This run uses the IHP SG13G2 PDK with a modified .lib file. The gates' delay, capacitance and power values were changed, so the results differ from those of the original IHP SG13G2. The other PDK files (.lef, .gds, wire RC) are unchanged.

**src/rtl/camera_tx.sv**
```systemverilog
// camera_tx: OV-style camera timing generator (Pclk/Vsync/Href/Imagen) with test patterns
module camera_tx #(
  parameter int H_ACT       = 640,
  parameter int H_BLANK     = 144,
  parameter int VSYNC_LINES = 3,
  parameter int VBP_LINES   = 17,
  parameter int V_ACT       = 480,
  parameter int VFP_LINES   = 10
) (
  input  logic       clk,
  input  logic       Reset,
  input  logic       en,
  input  logic       PWDN,
  input  logic [1:0] pat,
  output logic       Pclk,
  output logic       Vsync,
  output logic       Href,
  output logic [7:0] Imagen,
  output logic       frame_done
);
  localparam logic [10:0] HLAST = 11'(2*H_ACT+H_BLANK-1);
  localparam logic [10:0] HACT2 = 11'(2*H_ACT);
  localparam logic [9:0]  L_VS  = 10'(VSYNC_LINES-1);
  localparam logic [9:0]  L_VBP = 10'(VBP_LINES-1);
  localparam logic [9:0]  L_ACT = 10'(V_ACT-1);
  localparam logic [9:0]  L_VFP = 10'(VFP_LINES-1);

  typedef enum logic [2:0] {IDLE, VSYNC, VBP, ACTIVE, VFP} state_t;
  state_t      state, state_n;
  logic [10:0] h, h_n;
  logic [9:0]  l, l_n, llast;
  logic [1:0]  p, p_n;
  logic        tick, eol, eos, done_n, href_n;
  logic [7:0]  pix;

  // tick marks the clk edge where Pclk falls; all timing advances only there
  always_comb begin
    tick = Pclk;
    eol = tick && h == HLAST;
    llast = state == VSYNC ? L_VS : state == VBP ? L_VBP : state == ACTIVE ? L_ACT : L_VFP;
    eos = eol && l == llast;
    done_n = eos && state == VFP;
    state_n = state;
    h_n = h;
    l_n = l;
    p_n = p;
    if (state == IDLE) begin
      if (en) begin
        state_n = VSYNC;
        h_n = '0;
        l_n = '0;
        p_n = pat;
      end
    end else if (tick) begin
      h_n = eol ? '0 : h + 11'd1;
      if (eol) begin
        l_n = eos ? '0 : l + 10'd1;
        p_n = pat;
      end
      if (eos)
        case (state)
          VSYNC:   state_n = VBP;
          VBP:     state_n = ACTIVE;
          ACTIVE:  state_n = VFP;
          default: state_n = en ? VSYNC : IDLE;
        endcase
    end
    href_n = state_n == ACTIVE && h_n < HACT2;
    pix = p_n == 2'd0 ? h_n[7:0] : p_n == 2'd1 ? (h_n[0] ? 8'h55 : 8'hAA) : p_n == 2'd2 ? l_n[7:0] : 8'h00;
  end

  always_ff @(posedge clk)
    if (!Reset || PWDN) begin
      state <= IDLE;
      h <= '0;
      l <= '0;
      p <= '0;
      Pclk <= 1'b0;
      Vsync <= 1'b0;
      Href <= 1'b0;
      Imagen <= 8'h00;
      frame_done <= 1'b0;
    end else begin
      state <= state_n;
      h <= h_n;
      l <= l_n;
      p <= p_n;
      Pclk <= (state != IDLE && state_n != IDLE) ? ~Pclk : 1'b0;
      Vsync <= state_n == VSYNC;
      Href <= href_n;
      Imagen <= href_n ? pix : 8'h00;
      frame_done <= done_n;
    end
endmodule
```
**config.mk**
```make
export PLATFORM = ihp-sg13g2
export DESIGN_NAME = camera_tx
export DESIGN_NICKNAME = d
export VERILOG_FILES = /design/src/rtl/camera_tx.sv
export SDC_FILE = /design/constraint.sdc
export NUM_CORES = 1
export LEC_CHECK = 0
export BUFFER_PORTS_ARGS = -buffer_cell sg13g2_buf_2
export CAP_MARGIN = 20
export CORE_MARGIN = 20
export CORE_UTILIZATION = 47
export CTS_CLUSTER_DIAMETER = 200
export DETAILED_ROUTE_END_ITERATION = 10
export GPL_ROUTABILITY_DRIVEN = 1
export GPL_TIMING_DRIVEN = 0
export HOLD_SLACK_MARGIN = 0.08
export LIB_FILES = /design/modified/sg13g2_stdcell_typ_1p20V_25C.lib
export PLACE_DENSITY_LB_ADDON = 0.08
export SYNTH_ARGS = -nofsm -noshare
export SYNTH_HDL_FRONTEND = slang
export SYNTH_SLANG_ARGS = --single-unit
```
**constraint.sdc**
```tcl
create_clock -name clk -period 1.35 [get_ports clk]
set_clock_uncertainty 0.15 [all_clocks]
set_input_delay 0.0675 -clock clk [delete_from_list [all_inputs] [get_ports clk]]
set_output_delay 0.0675 -clock clk [all_outputs]
set_load 0.02 [all_outputs]
```
**ihp-sg13g2_excerpts/config.mk**
```make
# Some lines of ihp-sg13g2/config.mk
# The design's config.mk overrides what is set with ?=.
export DONT_USE_CELLS += \
sg13g2_lgcp_1 \
sg13g2_sighold \
sg13g2_slgcp_1 \
sg13g2_dfrbp_2
export MIN_ROUTING_LAYER    ?= Metal2
export MAX_ROUTING_LAYER    ?= Metal5
```
**ihp-sg13g2_excerpts/tech.lef**
```lef
# Some lines of ihp-sg13g2/lef/sg13g2_tech.lef
LAYER Metal2
  TYPE ROUTING ;
  DIRECTION VERTICAL ;
  PITCH 0.48 ;
  WIDTH 0.20 ;
END Metal2
LAYER Metal3
  TYPE ROUTING ;
  DIRECTION HORIZONTAL ;
  PITCH 0.42 ;
  WIDTH 0.20 ;
END Metal3
LAYER Metal4
  TYPE ROUTING ;
  DIRECTION VERTICAL ;
  PITCH 0.48 ;
  WIDTH 0.20 ;
END Metal4
LAYER Metal5
  TYPE ROUTING ;
  DIRECTION HORIZONTAL ;
  PITCH 0.42 ;
  WIDTH 0.20 ;
END Metal5
# Some lines of ihp-sg13g2/lef/sg13g2_stdcell.lef
SITE CoreSite
  CLASS CORE ;
  SIZE 0.48 BY 3.78 ;
END CoreSite
```
**ihp-sg13g2_excerpts/setRC.tcl**
```tcl
# Some lines of ihp-sg13g2/setRC.tcl
# Resistance in kohm and capacitance in pF, per um of wire. Final timing uses extracted values instead.
set_layer_rc -layer Metal2 -resistance 2.53519E-03 -capacitance 1.69121E-04
set_layer_rc -layer Metal3 -resistance 1.54329E-03 -capacitance 1.82832E-04
set_layer_rc -layer Metal4 -resistance 6.31424E-04 -capacitance 1.66454E-04
set_layer_rc -layer Metal5 -resistance 6.84051E-04 -capacitance 8.57431E-05
set_wire_rc -signal -resistance 2.07259E-03 -capacitance 1.73072E-04
set_wire_rc -clock -resistance 2.48603E-03 -capacitance 1.44812E-04
```
**ihp-sg13g2_excerpts/modified/cells.lib**
```liberty
/* modified .lib (not the original values) */
/* An excerpt, not the whole library; the values are the modified ones that the flow read. Cells:
   for some kinds of gate, the type with the most total area after synthesis of the first run. Some
   cells of the worst setup path after synthesis of the first run are included. Delay tables are
   given for some arcs of that path, cut to the rows and columns near its slews and loads. Of an
   arc's conditions, only those that set its delay on the path are kept. Further tables are
   examples, with their first few index points only. Everything else is left out. */
/* /design/modified/sg13g2_stdcell_typ_1p20V_25C.lib (modified) */
library (sg13g2_stdcell_typ_1p20V_25C) {
  delay_model : table_lookup;
  capacitive_load_unit (1,pf);
  leakage_power_unit : "1pW";
  time_unit : "1ns";
  voltage_unit : "1V";
  input_threshold_pct_fall : 50;
  input_threshold_pct_rise : 50;
  nom_voltage : 1.2;
  output_threshold_pct_fall : 50;
  output_threshold_pct_rise : 50;
  slew_lower_threshold_pct_fall : 20;
  slew_lower_threshold_pct_rise : 20;
  slew_upper_threshold_pct_fall : 80;
  slew_upper_threshold_pct_rise : 80;
  power_lut_template (POWER_7x7ds1) {
    variable_1 : input_transition_time;
    variable_2 : total_output_net_capacitance;
  }
  lu_table_template (TIMING_DELAY_7x7ds1) {
    variable_1 : input_net_transition;
    variable_2 : total_output_net_capacitance;
  }
  power_lut_template (passive_POWER_7x1ds1) {
    variable_1 : input_transition_time;
  }
  cell (sg13g2_a221oi_1) {
    area : 14.5152;
    cell_leakage_power : 142.07;
    pin (Y) {
      direction : "output";
      function : "!((A1*A2)+(B1*B2)+C1)";
      timing () {
        related_pin : "B1";
        timing_sense : negative_unate;
        timing_type : combinational;
        when : "(A1 * !A2 * B2 * !C1)";
        cell_rise (TIMING_DELAY_7x7ds1) {
          index_1 ("0.0186, 0.0966");
          index_2 ("0.001, 0.0234, 0.039");
          values ( \
            "0.0687136, 0.213287, 0.312327", \
            "0.0879156, 0.234684, 0.334153" \
          );
        }
      }
    }
    pin (A1) {
      direction : "input";
      capacitance : 0.00222491;
    }
    pin (A2) {
      direction : "input";
      capacitance : 0.00225185;
    }
    pin (B1) {
      direction : "input";
      capacitance : 0.0021934;
    }
    pin (B2) {
      direction : "input";
      capacitance : 0.00226544;
    }
    pin (C1) {
      direction : "input";
      capacitance : 0.00214193;
    }
  }
  cell (sg13g2_and2_1) {
    area : 9.072;
    cell_leakage_power : 211.919;
    pin (X) {
      direction : "output";
      function : "(A*B)";
      timing () {
        related_pin : "A";
        timing_sense : positive_unate;
        timing_type : combinational;
        cell_rise (TIMING_DELAY_7x7ds1) {
          index_1 ("0.0186, 0.0966, 0.174");
          index_2 ("0.001, 0.0234");
          values ( \
            "0.0556899, 0.113469", \
            "0.0827292, 0.141326", \
            "0.100473, 0.159764" \
          );
        }
      }
      internal_power () {
        related_pin : "B";
        rise_power (POWER_7x7ds1) {
          index_1 ("0.0186, 0.0966");
          index_2 ("0.001, 0.0234, 0.039");
          values ( \
            "0.00921768, 0.00969244, 0.00969521", \
            "0.00892687, 0.00935186, 0.0094655" \
          );
        }
      }
    }
    pin (A) {
      direction : "input";
      capacitance : 0.00195777;
    }
    pin (B) {
      direction : "input";
      capacitance : 0.00195281;
    }
  }
  cell (sg13g2_buf_4) {
    area : 14.5152;
    pin (X) {
      direction : "output";
      function : "A";
      timing () {
        related_pin : "A";
        timing_sense : positive_unate;
        timing_type : combinational;
        cell_fall (TIMING_DELAY_7x7ds1) {
          index_1 ("0.0186, 0.0966");
          index_2 ("0.001, 0.0936, 0.156");
          values ( \
            "0.0636935, 0.129179, 0.1653", \
            "0.101842, 0.168356, 0.204637" \
          );
        }
      }
    }
    pin (A) {
      direction : "input";
      capacitance : 0.00303576;
    }
  }
  cell (sg13g2_buf_8) {
    area : 23.5872;
    cell_leakage_power : 879.716;
    pin (X) {
      direction : "output";
      function : "A";
    }
    pin (A) {
      direction : "input";
      capacitance : 0.00702394;
    }
  }
  cell (sg13g2_dfrbpq_1) {
    area : 48.9888;
    cell_leakage_power : 694.302;
    pin (Q) {
      direction : "output";
      function : "IQ";
      timing () {
        related_pin : "CLK";
        timing_sense : non_unate;
        timing_type : rising_edge;
        cell_rise (TIMING_DELAY_7x7ds1) {
          index_1 ("0.0186, 0.0966");
          index_2 ("0.0234, 0.039");
          values ( \
            "0.168383, 0.201303", \
            "0.197374, 0.230382" \
          );
        }
      }
    }
    pin (CLK) {
      direction : "input";
      capacitance : 0.00218805;
      internal_power () {
        rise_power (passive_POWER_7x1ds1) {
          index_1 ("0.0186, 0.0966");
          values ( \
            "0.0135876, 0.0131124" \
          );
        }
      }
    }
    pin (D) {
      direction : "input";
      capacitance : 0.0011215;
    }
    pin (RESET_B) {
      direction : "input";
      capacitance : 0.00401846;
    }
    ff (IQ,IQN) {
      clear : "RESET_B'";
      clocked_on : "CLK";
      next_state : "D";
    }
  }
  cell (sg13g2_inv_1) {
    area : 5.4432;
    cell_leakage_power : 65.5233;
    pin (Y) {
      direction : "output";
      function : "!(A)";
      timing () {
        related_pin : "A";
        timing_sense : negative_unate;
        timing_type : combinational;
        cell_rise (TIMING_DELAY_7x7ds1) {
          index_1 ("0.0186, 0.0966");
          index_2 ("0.001, 0.0234, 0.039");
          values ( \
            "0.0160405, 0.0662196, 0.0999469", \
            "0.0310701, 0.0993556, 0.134427" \
          );
        }
      }
    }
    pin (A) {
      direction : "input";
      capacitance : 0.00192119;
    }
  }
  cell (sg13g2_mux2_1) {
    area : 18.144;
    cell_leakage_power : 384.289;
    pin (X) {
      direction : "output";
      function : "(!S*A0)+(S*A1)";
      timing () {
        related_pin : "A0";
        timing_sense : positive_unate;
        timing_type : combinational;
        cell_rise (TIMING_DELAY_7x7ds1) {
          index_1 ("0.0186, 0.0966");
          index_2 ("0.001, 0.0234, 0.039");
          values ( \
            "0.0489904, 0.092782, 0.120308", \
            "0.0710123, 0.11501, 0.142596" \
          );
        }
      }
    }
    pin (A0) {
      direction : "input";
      capacitance : 0.00247469;
    }
    pin (A1) {
      direction : "input";
      capacitance : 0.0025673;
    }
    pin (S) {
      direction : "input";
      capacitance : 0.00449478;
    }
  }
  cell (sg13g2_nand2_1) {
    area : 7.2576;
    cell_leakage_power : 77.1833;
    pin (Y) {
      direction : "output";
      function : "!(A*B)";
    }
    pin (A) {
      direction : "input";
      capacitance : 0.00225103;
    }
    pin (B) {
      direction : "input";
      capacitance : 0.00232293;
    }
  }
  cell (sg13g2_nand3_1) {
    area : 9.072;
    pin (Y) {
      direction : "output";
      function : "!(A*B*C)";
      timing () {
        related_pin : "C";
        timing_sense : negative_unate;
        timing_type : combinational;
        cell_fall (TIMING_DELAY_7x7ds1) {
          index_1 ("0.0186, 0.0966, 0.174");
          index_2 ("0.001, 0.0234, 0.039");
          values ( \
            "0.0348622, 0.117433, 0.17412", \
            "0.0505647, 0.136495, 0.193487", \
            "0.0609323, 0.152612, 0.210354" \
          );
        }
      }
    }
    pin (A) {
      direction : "input";
      capacitance : 0.00224622;
    }
    pin (B) {
      direction : "input";
      capacitance : 0.0023474;
    }
    pin (C) {
      direction : "input";
      capacitance : 0.00232375;
    }
  }
  cell (sg13g2_nor2_1) {
    area : 7.2576;
    cell_leakage_power : 115.264;
    pin (Y) {
      direction : "output";
      function : "!(A+B)";
      internal_power () {
        related_pin : "B";
        rise_power (POWER_7x7ds1) {
          index_1 ("0.0186, 0.0966");
          index_2 ("0.001, 0.0234, 0.039");
          values ( \
            "0.00371436, 0.0044091, 0.00441326", \
            "0.00357565, 0.00398791, 0.00404697" \
          );
        }
      }
    }
    pin (A) {
      direction : "input";
      capacitance : 0.00279743;
    }
    pin (B) {
      direction : "input";
      capacitance : 0.00268554;
    }
  }
  cell (sg13g2_nor2b_1) {
    area : 9.072;
    pin (Y) {
      direction : "output";
      function : "!(A+!B_N)";
      timing () {
        related_pin : "B_N";
        timing_sense : positive_unate;
        timing_type : combinational;
        cell_rise (TIMING_DELAY_7x7ds1) {
          index_1 ("0.0186, 0.0966, 0.174");
          index_2 ("0.001, 0.0234, 0.039");
          values ( \
            "0.0395398, 0.111759, 0.161147", \
            "0.057986, 0.130342, 0.179881", \
            "0.069844, 0.142299, 0.19182" \
          );
        }
      }
    }
    pin (A) {
      direction : "input";
      capacitance : 0.0026896;
    }
    pin (B_N) {
      direction : "input";
      capacitance : 0.00208466;
    }
  }
  cell (sg13g2_o21ai_1) {
    area : 9.072;
    cell_leakage_power : 141.837;
    pin (Y) {
      direction : "output";
      function : "!((A1+A2)*B1)";
      timing () {
        related_pin : "A1";
        timing_sense : negative_unate;
        timing_type : combinational;
        cell_rise (TIMING_DELAY_7x7ds1) {
          index_1 ("0.0186, 0.0966");
          index_2 ("0.001, 0.0234, 0.039");
          values ( \
            "0.0374312, 0.125231, 0.185351", \
            "0.053395, 0.143378, 0.203656" \
          );
        }
      }
    }
    pin (A1) {
      direction : "input";
      capacitance : 0.00330412;
    }
    pin (A2) {
      direction : "input";
      capacitance : 0.00327379;
    }
    pin (B1) {
      direction : "input";
      capacitance : 0.00314544;
    }
  }
  cell (sg13g2_or2_1) {
    area : 9.072;
    cell_leakage_power : 181.534;
    pin (X) {
      direction : "output";
      function : "(A+B)";
      timing () {
        related_pin : "A";
        timing_sense : positive_unate;
        timing_type : combinational;
        cell_rise (TIMING_DELAY_7x7ds1) {
          index_1 ("0.0186, 0.0966, 0.174");
          index_2 ("0.001, 0.0234");
          values ( \
            "0.0394567, 0.0856387", \
            "0.0654713, 0.11202", \
            "0.0822479, 0.129405" \
          );
        }
      }
    }
    pin (A) {
      direction : "input";
      capacitance : 0.00199969;
    }
    pin (B) {
      direction : "input";
      capacitance : 0.00186067;
    }
  }
  cell (sg13g2_tiehi) {
    area : 7.2576;
    cell_leakage_power : 90.5831;
    pin (L_HI) {
      direction : "output";
      function : "1";
    }
  }
  cell (sg13g2_xnor2_1) {
    area : 14.5152;
    cell_leakage_power : 270.726;
    pin (Y) {
      direction : "output";
      function : "!(A^B)";
      timing () {
        related_pin : "A";
        timing_sense : non_unate;
        timing_type : combinational;
        cell_rise (TIMING_DELAY_7x7ds1) {
          index_1 ("0.0186, 0.0966");
          index_2 ("0.001, 0.0234");
          values ( \
            "0.0462367, 0.158453", \
            "0.0696471, 0.185796" \
          );
        }
      }
    }
    pin (A) {
      direction : "input";
      capacitance : 0.00511583;
    }
    pin (B) {
      direction : "input";
      capacitance : 0.00463036;
    }
  }
}
```
The following results are with the modified .lib, not the original.
======== Use of the excerpt's cells after synthesis of the first run ========
cells by type
  library cell                   count  area (sq um)
  dfrbpq_1                       38     1861.6
  nor2_1                         35     254.0
  and2_1                         24     217.7
  a221oi_1                       14     203.2
  o21ai_1                        20     181.4
  nand2_1                        23     166.9
  nand3_1                        15     136.1
  buf_8                          4      94.3
  inv_1                          10     54.4
  xnor2_1                        3      43.5
  mux2_1                         2      36.3
  nor2b_1                        4      36.3
  buf_4                          2      29.0
  or2_1                          3      27.2
  tiehi                          1      7.3
  types not in the excerpt (17)  111    1146.4
  all cells                      309    4495.8

======== Slew, load and delay along the worst setup path after synthesis of the first run ========
No wires, ideal clock.
start of the path
  path type ............................... flip-flop to flip-flop
  clock arrival at the launching flip-flop .. 0.0000 ns
arcs
  library cell  arc       edge in and out  slew at the input (ns)  fanout  load (pF)  cell delay (ns)
  dfrbpq_1      CLK to Q  rise to rise     0.0000                  8       0.0366     0.1892
  nand4_1       A to Y    rise to fall     0.1184                  5       0.0160     0.1316
  nor3_2        C to Y    fall to rise     0.1305                  5       0.0110     0.0681
  nand3_1       C to Y    rise to fall     0.0656                  1       0.0029     0.0515
  buf_4         A to X    fall to fall     0.0380                  10      0.0231     0.0889
  a221oi_1      A1 to Y   fall to rise     0.0337                  4       0.0090     0.1326
  buf_2         A to X    rise to rise     0.1300                  10      0.0260     0.1460
  nor2b_1       B_N to Y  rise to rise     0.0678                  1       0.0028     0.0568
  nor2_1        B to Y    rise to fall     0.0257                  1       0.0022     0.0147
  a221oi_1      B1 to Y   fall to rise     0.0109                  1       0.0011     0.0676
end of the path
  arrival ................................. 0.9471 ns
  data required time ...................... 1.1020 ns
  slack ................................... 0.1549 ns

The following results are with the modified .lib, not the original.
==> results.py, run 1 <==
metrics = {
    "worst_hold_path": {
        "worstHoldStart": "h[10]",
        "min_path_type": "register to register",
    },
    "clock_network": {
        "clk_pin_slew_worst_paths_ps": 40,
        "tritoncts": "built",
        "clk_latency_ps": 220,
        "htree_levels": 3,
        "cts_sinks": 38,
        "clockBufferDepth": 2,
        "cts_buffers": 9,
        "root_buffer": "buf_4",
    },
    "placement": {
        "io_buffers": 17,
        "dp_cells": 383,
        "place.gp.congestion": 0.479,
        "hpwlAfterDp_um": 7200,
    },
    "logic_synthesis": {
        "synth_area_leaders": "dfrbpq_1 (41%), nor2_1 (5.7%), and2_1 (4.8%), a221oi_1 (4.5%), a21oi_1 (4.2%)",
        "synth_cells": 309,
        "seq_area_frac_synth_pct": 41.4,
        "synth_top_area_cell": "dfrbpq_1",
        "yosysWarnings": 1,
        "synth_cell_types": 32,
        "syn_area_mm2": 0.00450,
        "yosys.area.top_type_share_pct": 41.4,
        "synth-seq-cells": 38,
        "synth_area_per_cell_um2": 14.6,
    },
    "job": {
        "maxCapViolations": 0,
    },
    "final_layout": {
        "nFillCells": 493,
        "areaGrowthSynthToFinish_pct": 33.3,
        "n_antenna_cell": 0,
        "drive_above_1_share_pct": 19.0,
        "final_cell_mix": "buf_1 (45), tiehi (38), buf_2 (36)",
        "multi_input_area_mm2": 0.00237,
        "final_common_cell": "buf_1",
        "finalNetCount": 449,
        "instances_no_fill": 443,
        "final_util_pct": 65.1,
        "ff_latch_area_mm2": 0.00187,
    },
    "sta": {
        "finalCritPeriodShare_pct": 104,
        "fmax_mhz": 711,
        "setup_violations": 8,
        "drv_fanout": 0,
        "setup_slack_ps": -56.8,
        "worstMarginPinSlew_ps": 220,
        "slew_headroom_pct": 91.2,
        "rsz0062_at_grt": "true",
        "min_period_ps": 1410,
        "slew_violations": 0,
        "hold_viol_final": 0,
    },
    "worst_setup_path": {
        "cp.required_ps": 1330,
        "criticalPathCategory": "register to register",
        "end_kind": "register",
        "startpoint_type": "register",
        "worstSetupStartpoint": "state[2]",
        "cp.arrival_ps": 1390,
        "crit_fanout": 6,
        "rr_startpoint": "state[2]",
    },
    "floorplanning": {
        "initial_core_util_pct": 48.8,
        "die-height_um": 138,
        "fp-row-count": 25,
        "io_pins": 18,
        "well_tap_count": 0,
        "core-area_mm2": 0.00921,
        "die_x_um": 138,
        "die_area_mm2": 0.0190,
    },
    "run_status": {
        "violations": "negative setup slack",
        "status": "complete, but fails checks",
    },
    "drt": {
        "vias_per_cell": 6.16,
        "firstDrtPassIters": 4,
        "num_vias": 2730,
        "drc": 0,
        "wl_per_cell_um": 23.5,
        "wirelength_um": 10400,
        "ant_nets": 0,
        "drt-initial-drc-count": 202,
    },
    "power_and_ir_drop": {
        "pwr_density_cell_mw_per_mm2": 473,
        "leakagePower_uw": 0.344,
        "ir_drop_mv": 5.42,
    },
    "global_route": {
        "grt-ovfl-total": 0,
        "grt_pass1_wl_um": 15600,
        "grt_pass1_vias": 2503,
        "grt_max_degree": 9,
        "antenna_found_initial": 0,
        "globalRouteTotalUtil_pct": 7.32,
    },
}
## cells by family (layout without fill, tap and decap cells)
group	count (synthesis)	in the layout	share of synthesized area (%)
AO/OA/AOI/OAI	68	68	16.1
XOR/XNOR	4	4	1.29
multiplexers	2	2	0.807
buffers and inverters	32	129	6.78
AND/OR/NAND/NOR	164	164	33.4
other	1	38	0.161
flip-flops	38	38	41.4
## power by group
part	switching, uW	internal (uW)	total (uW)
clock	231	475	706
sequential	1.41	1880	1880
combinational	94.1	151	245
## final timing paths
path / end / slack, ps / cells past startpoint
worst max-delay path: Imagen[1] / -60 / 12
worst min-delay path: h[10] / 90 / 2
worst max register to register: Imagen[1] / -60 / 12
worst min register to register: h[10] / 90 / 2
## worst max-delay path, cell delays in order (launching register included)
cell and delay [ps]:
dfrbpq_2 150, buf_8 80, buf_16 70, or3_1 120, buf_8 80, buf_8 70
and2_1 70, a221oi_1 130, buf_2 120, buf_2 80, a221oi_1 40, nand3b_1 80
a21oi_2 50
## through the flow
stage	worst slack [ps]	hold slack (ps)	area, um2	setup TNS [ps]	total power [uW]
CTS	-57.8	87.8	5840	-268	2810
floorplan	155	2.26	4760	0	2000
detailed placement	-572	63.0	5060	-7370	2050
global placement	-59.5	51.7	4920	-377	2040
finish	-56.8	85.8	5990	-347	2830
global route	-90.8	102	5990	-647	2900
## cell usage after synthesis, drive strengths merged
cell	n
o21ai	20
nand3	15
or2	3
a21o	5
nand3b	8
nor4	11
or3	2
tiehi	1
xor2	1
nand2b	9
buf	22
nor2b	5
nand4	7
and3	3
mux2	2
nor2	35
or4	1
and2	24
a21oi	21
xnor2	3
inv	10
dfrbpq	38
nand2	23
and4	3
a221oi	14
a22oi	8
nor3	15
## flip-flops by register name, indices dropped and copies added (netlist names)
signal      count
Href            1
p               2
state           3
Vsync           1
h              11
Pclk            1
Imagen          8
frame_done      1
l              10
## layout make-up
type / instances / area share, %
Tie cell: 38 / 4.60
Timing Repair Buffer: 89 / 16.6
Inverter: 10 / 0.909
Sequential cell: 38 / 31.3
Buffer: 19 / 4.57
Clock buffer: 11 / 2.48
Multi-Input combinational cell: 238 / 39.6
## per-layer routing
layer	part of all wire [%]	wire, um	up-vias	GRT usage (%)
Metal1	-	-	1371	-
Metal2	52	5380	1207	19.1
Metal3	41	4220	150	11.1
Metal4	7.5	784	2	0.123
Metal5	0.038	4	-	0
## timing repair
action | 4_1_cts | 5_1_grt
setup buffers | 31 | 19
setup endpoints to repair | 26 | 14
hold buffers | 7 | 0
pin swaps | 16 | 14
endpoints found under the hold margin | 25 | 0
resized for setup | 55 | 21
(Power assumes the default switching activity.)
==> run 2, diff against run 1 <==
--- a/config.mk
+++ b/config.mk
@@ -5,10 +5,13 @@
 export SDC_FILE = /design/constraint.sdc
 export NUM_CORES = 1
 export LEC_CHECK = 0
+export ABC_AREA = 1
 export BUFFER_PORTS_ARGS = -buffer_cell sg13g2_buf_2
 export CAP_MARGIN = 20
+export CELL_PAD_IN_SITES_DETAIL_PLACEMENT = 0
+export CELL_PAD_IN_SITES_GLOBAL_PLACEMENT = 1
 export CORE_MARGIN = 20
-export CORE_UTILIZATION = 47
+export CORE_UTILIZATION = 46
 export CTS_CLUSTER_DIAMETER = 200
 export DETAILED_ROUTE_END_ITERATION = 10
 export GPL_ROUTABILITY_DRIVEN = 1
The following results are with the modified .lib, not the original.
==> results.py, run 2 <==
metrics = {
    "drt": {
        "wl_metal3_um": 3580,
        "wl_metal4_um": 222,
        "wl_per_cell_um": 20.0,
        "drt-initial-drc-count": 147,
        "wirelength_metal2_um": 4400,
        "firstDrtPassIters": 4,
        "ant_nets": 0,
        "wirelength_um": 8210,
        "drc": 0,
        "num_vias": 2221,
        "vias_per_cell": 5.40,
    },
    "power_and_ir_drop": {
        "power_frac_seq_pct": 68.4,
        "leakagePower_uw": 0.360,
        "p_comb_share_pct": 6.0,
        "sw_frac_of_total_pct": 11.5,
        "p_switching_uw": 316,
        "pwr_density_cell_mw_per_mm2": 552,
        "power.clock.fraction_pct": 25.6,
        "ir_drop_mv": 4.02,
        "p_int_uw": 2430,
    },
    "placement": {
        "place.gp.congestion": 0.464,
        "io_buffers": 17,
        "hpwlAfterDp_um": 6500,
        "placedInstanceArea_mm2": 0.00471,
    },
    "final_layout": {
        "final_util_pct": 57.2,
        "regMostFlops": "h",
        "final_cell_mix": "nor2_1 (90), nand2_1 (51), tiehi (38)",
        "largest_reg_flops": 11,
        "areaGrowthSynthToFinish_pct": 17.1,
        "nFillCells": 530,
        "final_common_cell": "nor2_1",
        "reg_top3": "h (11), l (10), Imagen (8)",
        "finalNetCount": 417,
        "fin_area_mm2": 0.00498,
        "drive_above_1_share_pct": 12.7,
        "n_antenna_cell": 0,
    },
    "global_route": {
        "grt_pass1_wl_um": 13300,
        "grt_max_degree": 9,
        "globalRouteTotalUtil_pct": 6.69,
        "grt_pass1_vias": 2231,
        "antenna_found_initial": 0,
        "grt-ovfl-total": 0,
    },
    "logic_synthesis": {
        "yosys.area.top_type_share_pct": 43.8,
        "syn_area_mm2": 0.00425,
        "yosysMostFrequentCell": "nor2_1",
        "synth_cells": 335,
        "synth_ff_type": "dfrbpq_1",
        "synth-seq-cells": 38,
        "synth_top_area_cell": "dfrbpq_1",
        "synth_area_leaders": "dfrbpq_1 (44%), nor2_1 (15%), nand2_1 (8.7%), nor2b_1 (5.1%), inv_1 (4.3%)",
        "synth_area_per_cell_um2": 12.7,
        "yosysWarnings": 1,
        "seq_area_frac_synth_pct": 43.8,
        "netlist_top_cells_count": "nor2_1 (90), nand2_1 (51), dfrbpq_1 (38)",
        "synth_cell_types": 27,
    },
    "job": {
        "maxCapViolations": 0,
    },
    "sta": {
        "fmax_mhz": 812,
        "slew_headroom_pct": 90.5,
        "min_period_ps": 1230,
        "fin_setup_tns_ps": 0,
        "slew_violations": 0,
        "rsz0062_at_grt": "false",
        "hold_viol_final": 0,
        "setup_violations": 0,
        "worstMarginPinSlew_ps": 237,
        "drv_fanout": 0,
        "finalCritPeriodShare_pct": 91.2,
    },
    "floorplanning": {
        "die_area_mm2": 0.0185,
        "core-area_mm2": 0.00871,
        "fp-row-count": 24,
        "io_pins": 18,
        "die-height_um": 136,
        "die_x_um": 136,
        "well_tap_count": 0,
        "initial_core_util_pct": 48.9,
    },
    "worst_setup_path": {
        "cp.required_ps": 1340,
        "criticalPathCategory": "register to register",
        "crit_fanout": 8,
        "end_kind": "register",
        "startpoint_type": "register",
        "worstSetupStartpoint": "state[1]",
        "cp.arrival_ps": 1220,
        "rr_startpoint": "state[1]",
    },
    "run_status": {
        "status": "complete, no violations",
    },
    "clock_network": {
        "tritoncts": "built",
        "cts_buffers": 9,
        "clockBufferDepth": 2,
        "root_buffer": "buf_4",
        "clk_pin_slew_worst_paths_ps": 40,
        "clk_latency_ps": 220,
        "htree_levels": 3,
        "cts_sinks": 38,
    },
    "worst_hold_path": {
        "min_path_type": "register to register",
        "worstHoldStart": "l[8]",
    },
}
[run 2: path summary, 6_finish.rpt]
kind,to,slack [ps],cells after the start
max,Imagen[7],120,13
max reg2reg,Imagen[7],120,13
min reg2reg,l[8],80,2
min,l[8],80,2
[run 2: worst max-delay path: stages, from the launching register on]
cell and delay [ps]:
dfrbpq_1 150, nor2_1 60, nand2_2 40, buf_2 120
nor2_2 40, buf_4 120, nor2_2 30, buf_4 100
nand2b_1 40, nor2b_1 80, nand3_1 100, nor2b_1 60
nor2b_1 40, nor2b_2 20
[run 2: logic make-up (layout without fill, tap and decap cells)]
kind of cell / Yosys count / in the layout / synth area share (%)
other: 1 / 38 / 0.171
AO/OA/AOI/OAI: 30 / 30 / 6.86
XOR/XNOR: 2 / 2 / 0.682
flip-flops: 38 / 38 / 43.8
buffers and inverters: 42 / 81 / 5.89
AND/OR/NAND/NOR: 222 / 222 / 42.6
[run 2: routing by layer]
layer   track usage [%]  vias to the layer above  share of wire [%]
Metal5                0                        -                  0
Metal4                0                        0                2.7
Metal1                -                     1210                  -
Metal3             10.5                       42                 44
Metal2             17.1                      969                 54
[run 2: layout make-up]
| type | count | area (um2) | share of cell area (%) |
|---|---|---|---|
| Buffer | 2 | 14.5 | 0.291 |
| Clock buffer | 11 | 149 | 2.99 |
| Inverter | 40 | 236 | 4.73 |
| Multi-Input combinational cell | 254 | 2140 | 42.9 |
| Sequential cell | 38 | 1860 | 37.4 |
| Tie cell | 38 | 276 | 5.54 |
| Timing Repair Buffer | 28 | 305 | 6.12 |
[run 2: power by group through the flow]
| stage | combinational (uW) | sequential [uW] | clock [uW] |
|---|---|---|---|
| floorplan | 96.6 | 1900 | 0 |
| global placement | 134 | 1900 | 0 |
| detailed placement | 142 | 1900 | 0 |
| CTS | 159 | 1880 | 730 |
| global route | 181 | 1880 | 779 |
| finish | 164 | 1880 | 705 |
[run 2: metrics by stage]
step	total power [uW]	instances	setup WS [ps]	hold slack, ps
CTS	2770	411	11.2	82.0
floorplan	2000	372	397	-11.7
finish	2750	411	119	79.3
global route	2840	411	9.34	95.1
detailed placement	2050	394	-153	56.2
global placement	2040	389	195	54.7
[run 2: what timing repair did]
item / CTS / global route
pin swaps: 0 / 1
endpoints found under the setup margin: 9 / 8
gates resized for setup: 3 / 4
gates cloned: 0 / 0
hold endpoints to repair: 29 / 0
setup buffers: 0 / 0
hold buffers: 6 / 0
==> run 3, diff against run 2 <==
--- a/config.mk
+++ b/config.mk
@@ -11,7 +11,7 @@
 export CELL_PAD_IN_SITES_DETAIL_PLACEMENT = 0
 export CELL_PAD_IN_SITES_GLOBAL_PLACEMENT = 1
 export CORE_MARGIN = 20
-export CORE_UTILIZATION = 46
+export CORE_UTILIZATION = 47
 export CTS_CLUSTER_DIAMETER = 200
 export DETAILED_ROUTE_END_ITERATION = 10
 export GPL_ROUTABILITY_DRIVEN = 1
==> constraint.sdc (replaced) <==
create_clock -name clk -period 1.55 [get_ports clk]
set_clock_uncertainty 0.15 [all_clocks]
set_input_delay 0.0775 -clock clk [delete_from_list [all_inputs] [get_ports clk]]
set_output_delay 0.0775 -clock clk [all_outputs]
set_load 0.02 [all_outputs]
The following results are with the modified .lib, not the original.
==> results.py, run 3 (synthesis results as in run 2) <==
metrics = {
    "worst_setup_path": {
        "end_kind": "register",
        "rr_startpoint": "state[2]",
        "criticalPathCategory": "input pin to register",
        "r2r_slack_ps": 160,
        "startpoint_type": "input pin",
        "cp.arrival_ps": 1440,
        "r2r_cells": 13,
        "crit_fanout": 8,
        "cp.required_ps": 1530,
        "rr_endpoint": "Imagen[7]",
    },
    "power_and_ir_drop": {
        "sw_frac_of_total_pct": 11.3,
        "power.total_uw": 2390,
        "p_comb_share_pct": 5.7,
        "p_switching_uw": 269,
        "leakagePower_uw": 0.347,
        "pwr_density_cell_mw_per_mm2": 481,
        "power_frac_seq_pct": 68.7,
        "p_int_uw": 2120,
        "ir_drop_mv": 3.55,
        "power.clock.fraction_pct": 25.6,
    },
    "global_route": {
        "globalRouteTotalUtil_pct": 6.64,
        "antenna_found_initial": 0,
        "grt-ovfl-total": 0,
        "grt_max_degree": 9,
        "grt_pass1_vias": 2174,
        "grt_pass1_wl_um": 13100,
    },
    "placement": {
        "post-place-ws_ps": 33.3,
        "placedInstanceArea_mm2": 0.00471,
        "io_buffers": 17,
        "dp_cells": 394,
        "place.gp.congestion": 0.469,
        "hpwlAfterDp_um": 6490,
    },
    "final_layout": {
        "finalNetCount": 417,
        "areaGrowthSynthToFinish_pct": 16.7,
        "n_antenna_cell": 0,
        "final_common_cell": "nor2_1",
        "reg_top3": "h (11), l (10), Imagen (8)",
        "ff_latch_area_mm2": 0.00186,
        "drive_above_1_share_pct": 12.2,
        "nFillCells": 534,
        "multi_input_area_mm2": 0.00214,
        "fin_area_mm2": 0.00497,
        "final_cell_mix": "nor2_1 (90), nand2_1 (51), dfrbpq_1 (38), tiehi (38), inv_1 (34)",
        "regMostFlops": "h",
        "instances_no_fill": 411,
        "largest_reg_flops": 11,
    },
    "drt": {
        "firstDrtPassIters": 4,
        "wl_metal4_um": 359,
        "num_vias": 2174,
        "ant_nets": 0,
        "drt-initial-drc-count": 108,
        "top_layer": "Metal5",
        "wl_metal3_um": 3470,
        "wirelength_um": 8110,
        "drc": 0,
        "wl_per_cell_um": 19.7,
        "wirelength_metal2_um": 4280,
        "vias_per_cell": 5.29,
    },
    "job": {
        "maxCapViolations": 0,
    },
    "floorplanning": {
        "well_tap_count": 0,
        "die_area_mm2": 0.0183,
        "io_pins": 18,
        "die_x_um": 135,
        "fp-row-count": 24,
        "die-height_um": 135,
        "core-area_mm2": 0.00858,
        "initial_core_util_pct": 49.6,
    },
    "run_status": {
        "status": "complete, no violations",
    },
    "sta": {
        "finalCritPeriodShare_pct": 93.8,
        "worstMarginPinSlew_ps": 201,
        "setup_violations": 0,
        "hold_viol_final": 0,
        "rsz0062_at_grt": "false",
        "slew_violations": 0,
        "setup_slack_ps": 96.5,
        "min_period_ps": 1450,
        "fin_setup_tns_ps": 0,
        "drv_fanout": 0,
        "slew_headroom_pct": 92.0,
        "fmax_mhz": 688,
    },
    "worst_hold_path": {
        "min_path_type": "register to register",
        "worstHoldPathCells": 2,
        "hold_end": "l[8]",
        "worstHoldStart": "l[8]",
    },
    "clock_network": {
        "tritoncts": "built",
        "cts_buffers": 9,
        "clockBufferDepth": 2,
        "clk_pin_slew_worst_paths_ps": 40,
        "htree_levels": 3,
        "root_buffer": "buf_4",
        "cts_sinks": 38,
        "clk_latency_ps": 220,
    },
}
run 3: cell count changes in the layout (fill, tap and decap cells not counted):
| cell | change |
|---|---|
| buf_2 | +2 |
| dfrbpq_2 | -1 |
| buf_4 | -2 |
| nor2b_1 | +1 |
| nor2b_2 | -1 |
| dfrbpq_1 | +1 |
run 3: worst max-delay path, cell delays in order:
cell	delay [ps]
dlygate4sd3_1	350
buf_2	70
nor2b_1	20
dlygate4sd3_1	410
inv_1	140
buf_1	160
buf_2	180
nor2_1	30
run 3: final cells by class:
class / count / share of cell area (%)
buffer: 2 / 0.292
clock buffer: 11 / 3.00
inverter: 40 / 4.75
multi-input combinational: 254 / 43.0
sequential: 38 / 37.5
tie: 38 / 5.55
timing repair buffer: 28 / 5.92
run 3: power by group through the flow:
stage	sequential, uW	clock, uW	combinational, uW
6_report	1640	611	137
3_3_place_gp	1660	0	115
3_5_place_dp	1660	0	122
4_1_cts	1640	629	135
2_1_floorplan	1660	0	84.1
5_1_grt	1640	670	152
run 3: routing by layer:
metal,up-vias,GRT usage [%]
Metal1,1203,-
Metal5,-,0
Metal4,2,0
Metal3,49,10.5
Metal2,920,16.8
run 3: worst max path at each step:
stage | startpoint | to | slack (ps) | cells after the start
final | PWDN | p[1] | 100 | 8
after global routing | PWDN | p[1] | 30 | 8
after CTS | PWDN | p[1] | 6 | 8
after detailed placement | state[2] | Imagen[2] | 30 | 15
after global placement | Pclk | Imagen[2] | 400 | 14
after floorplan | Pclk | Imagen[7] | 600 | 12
run 3: what timing repair did:
action,in CTS,in global routing
setup buffers,0,0
hold endpoints to repair,25,0
setup endpoints to repair,0,17
gates resized for setup,0,3
hold buffers,6,0
run 3: per-stage QoR:
step                utilization [%]  hold slack (ps)
finish                         57.9             83.9
global route                   57.9              104
CTS                            57.8             88.4
detailed placement             54.9             70.2
global placement               54.5             65.3
floorplan                         -            -1.69
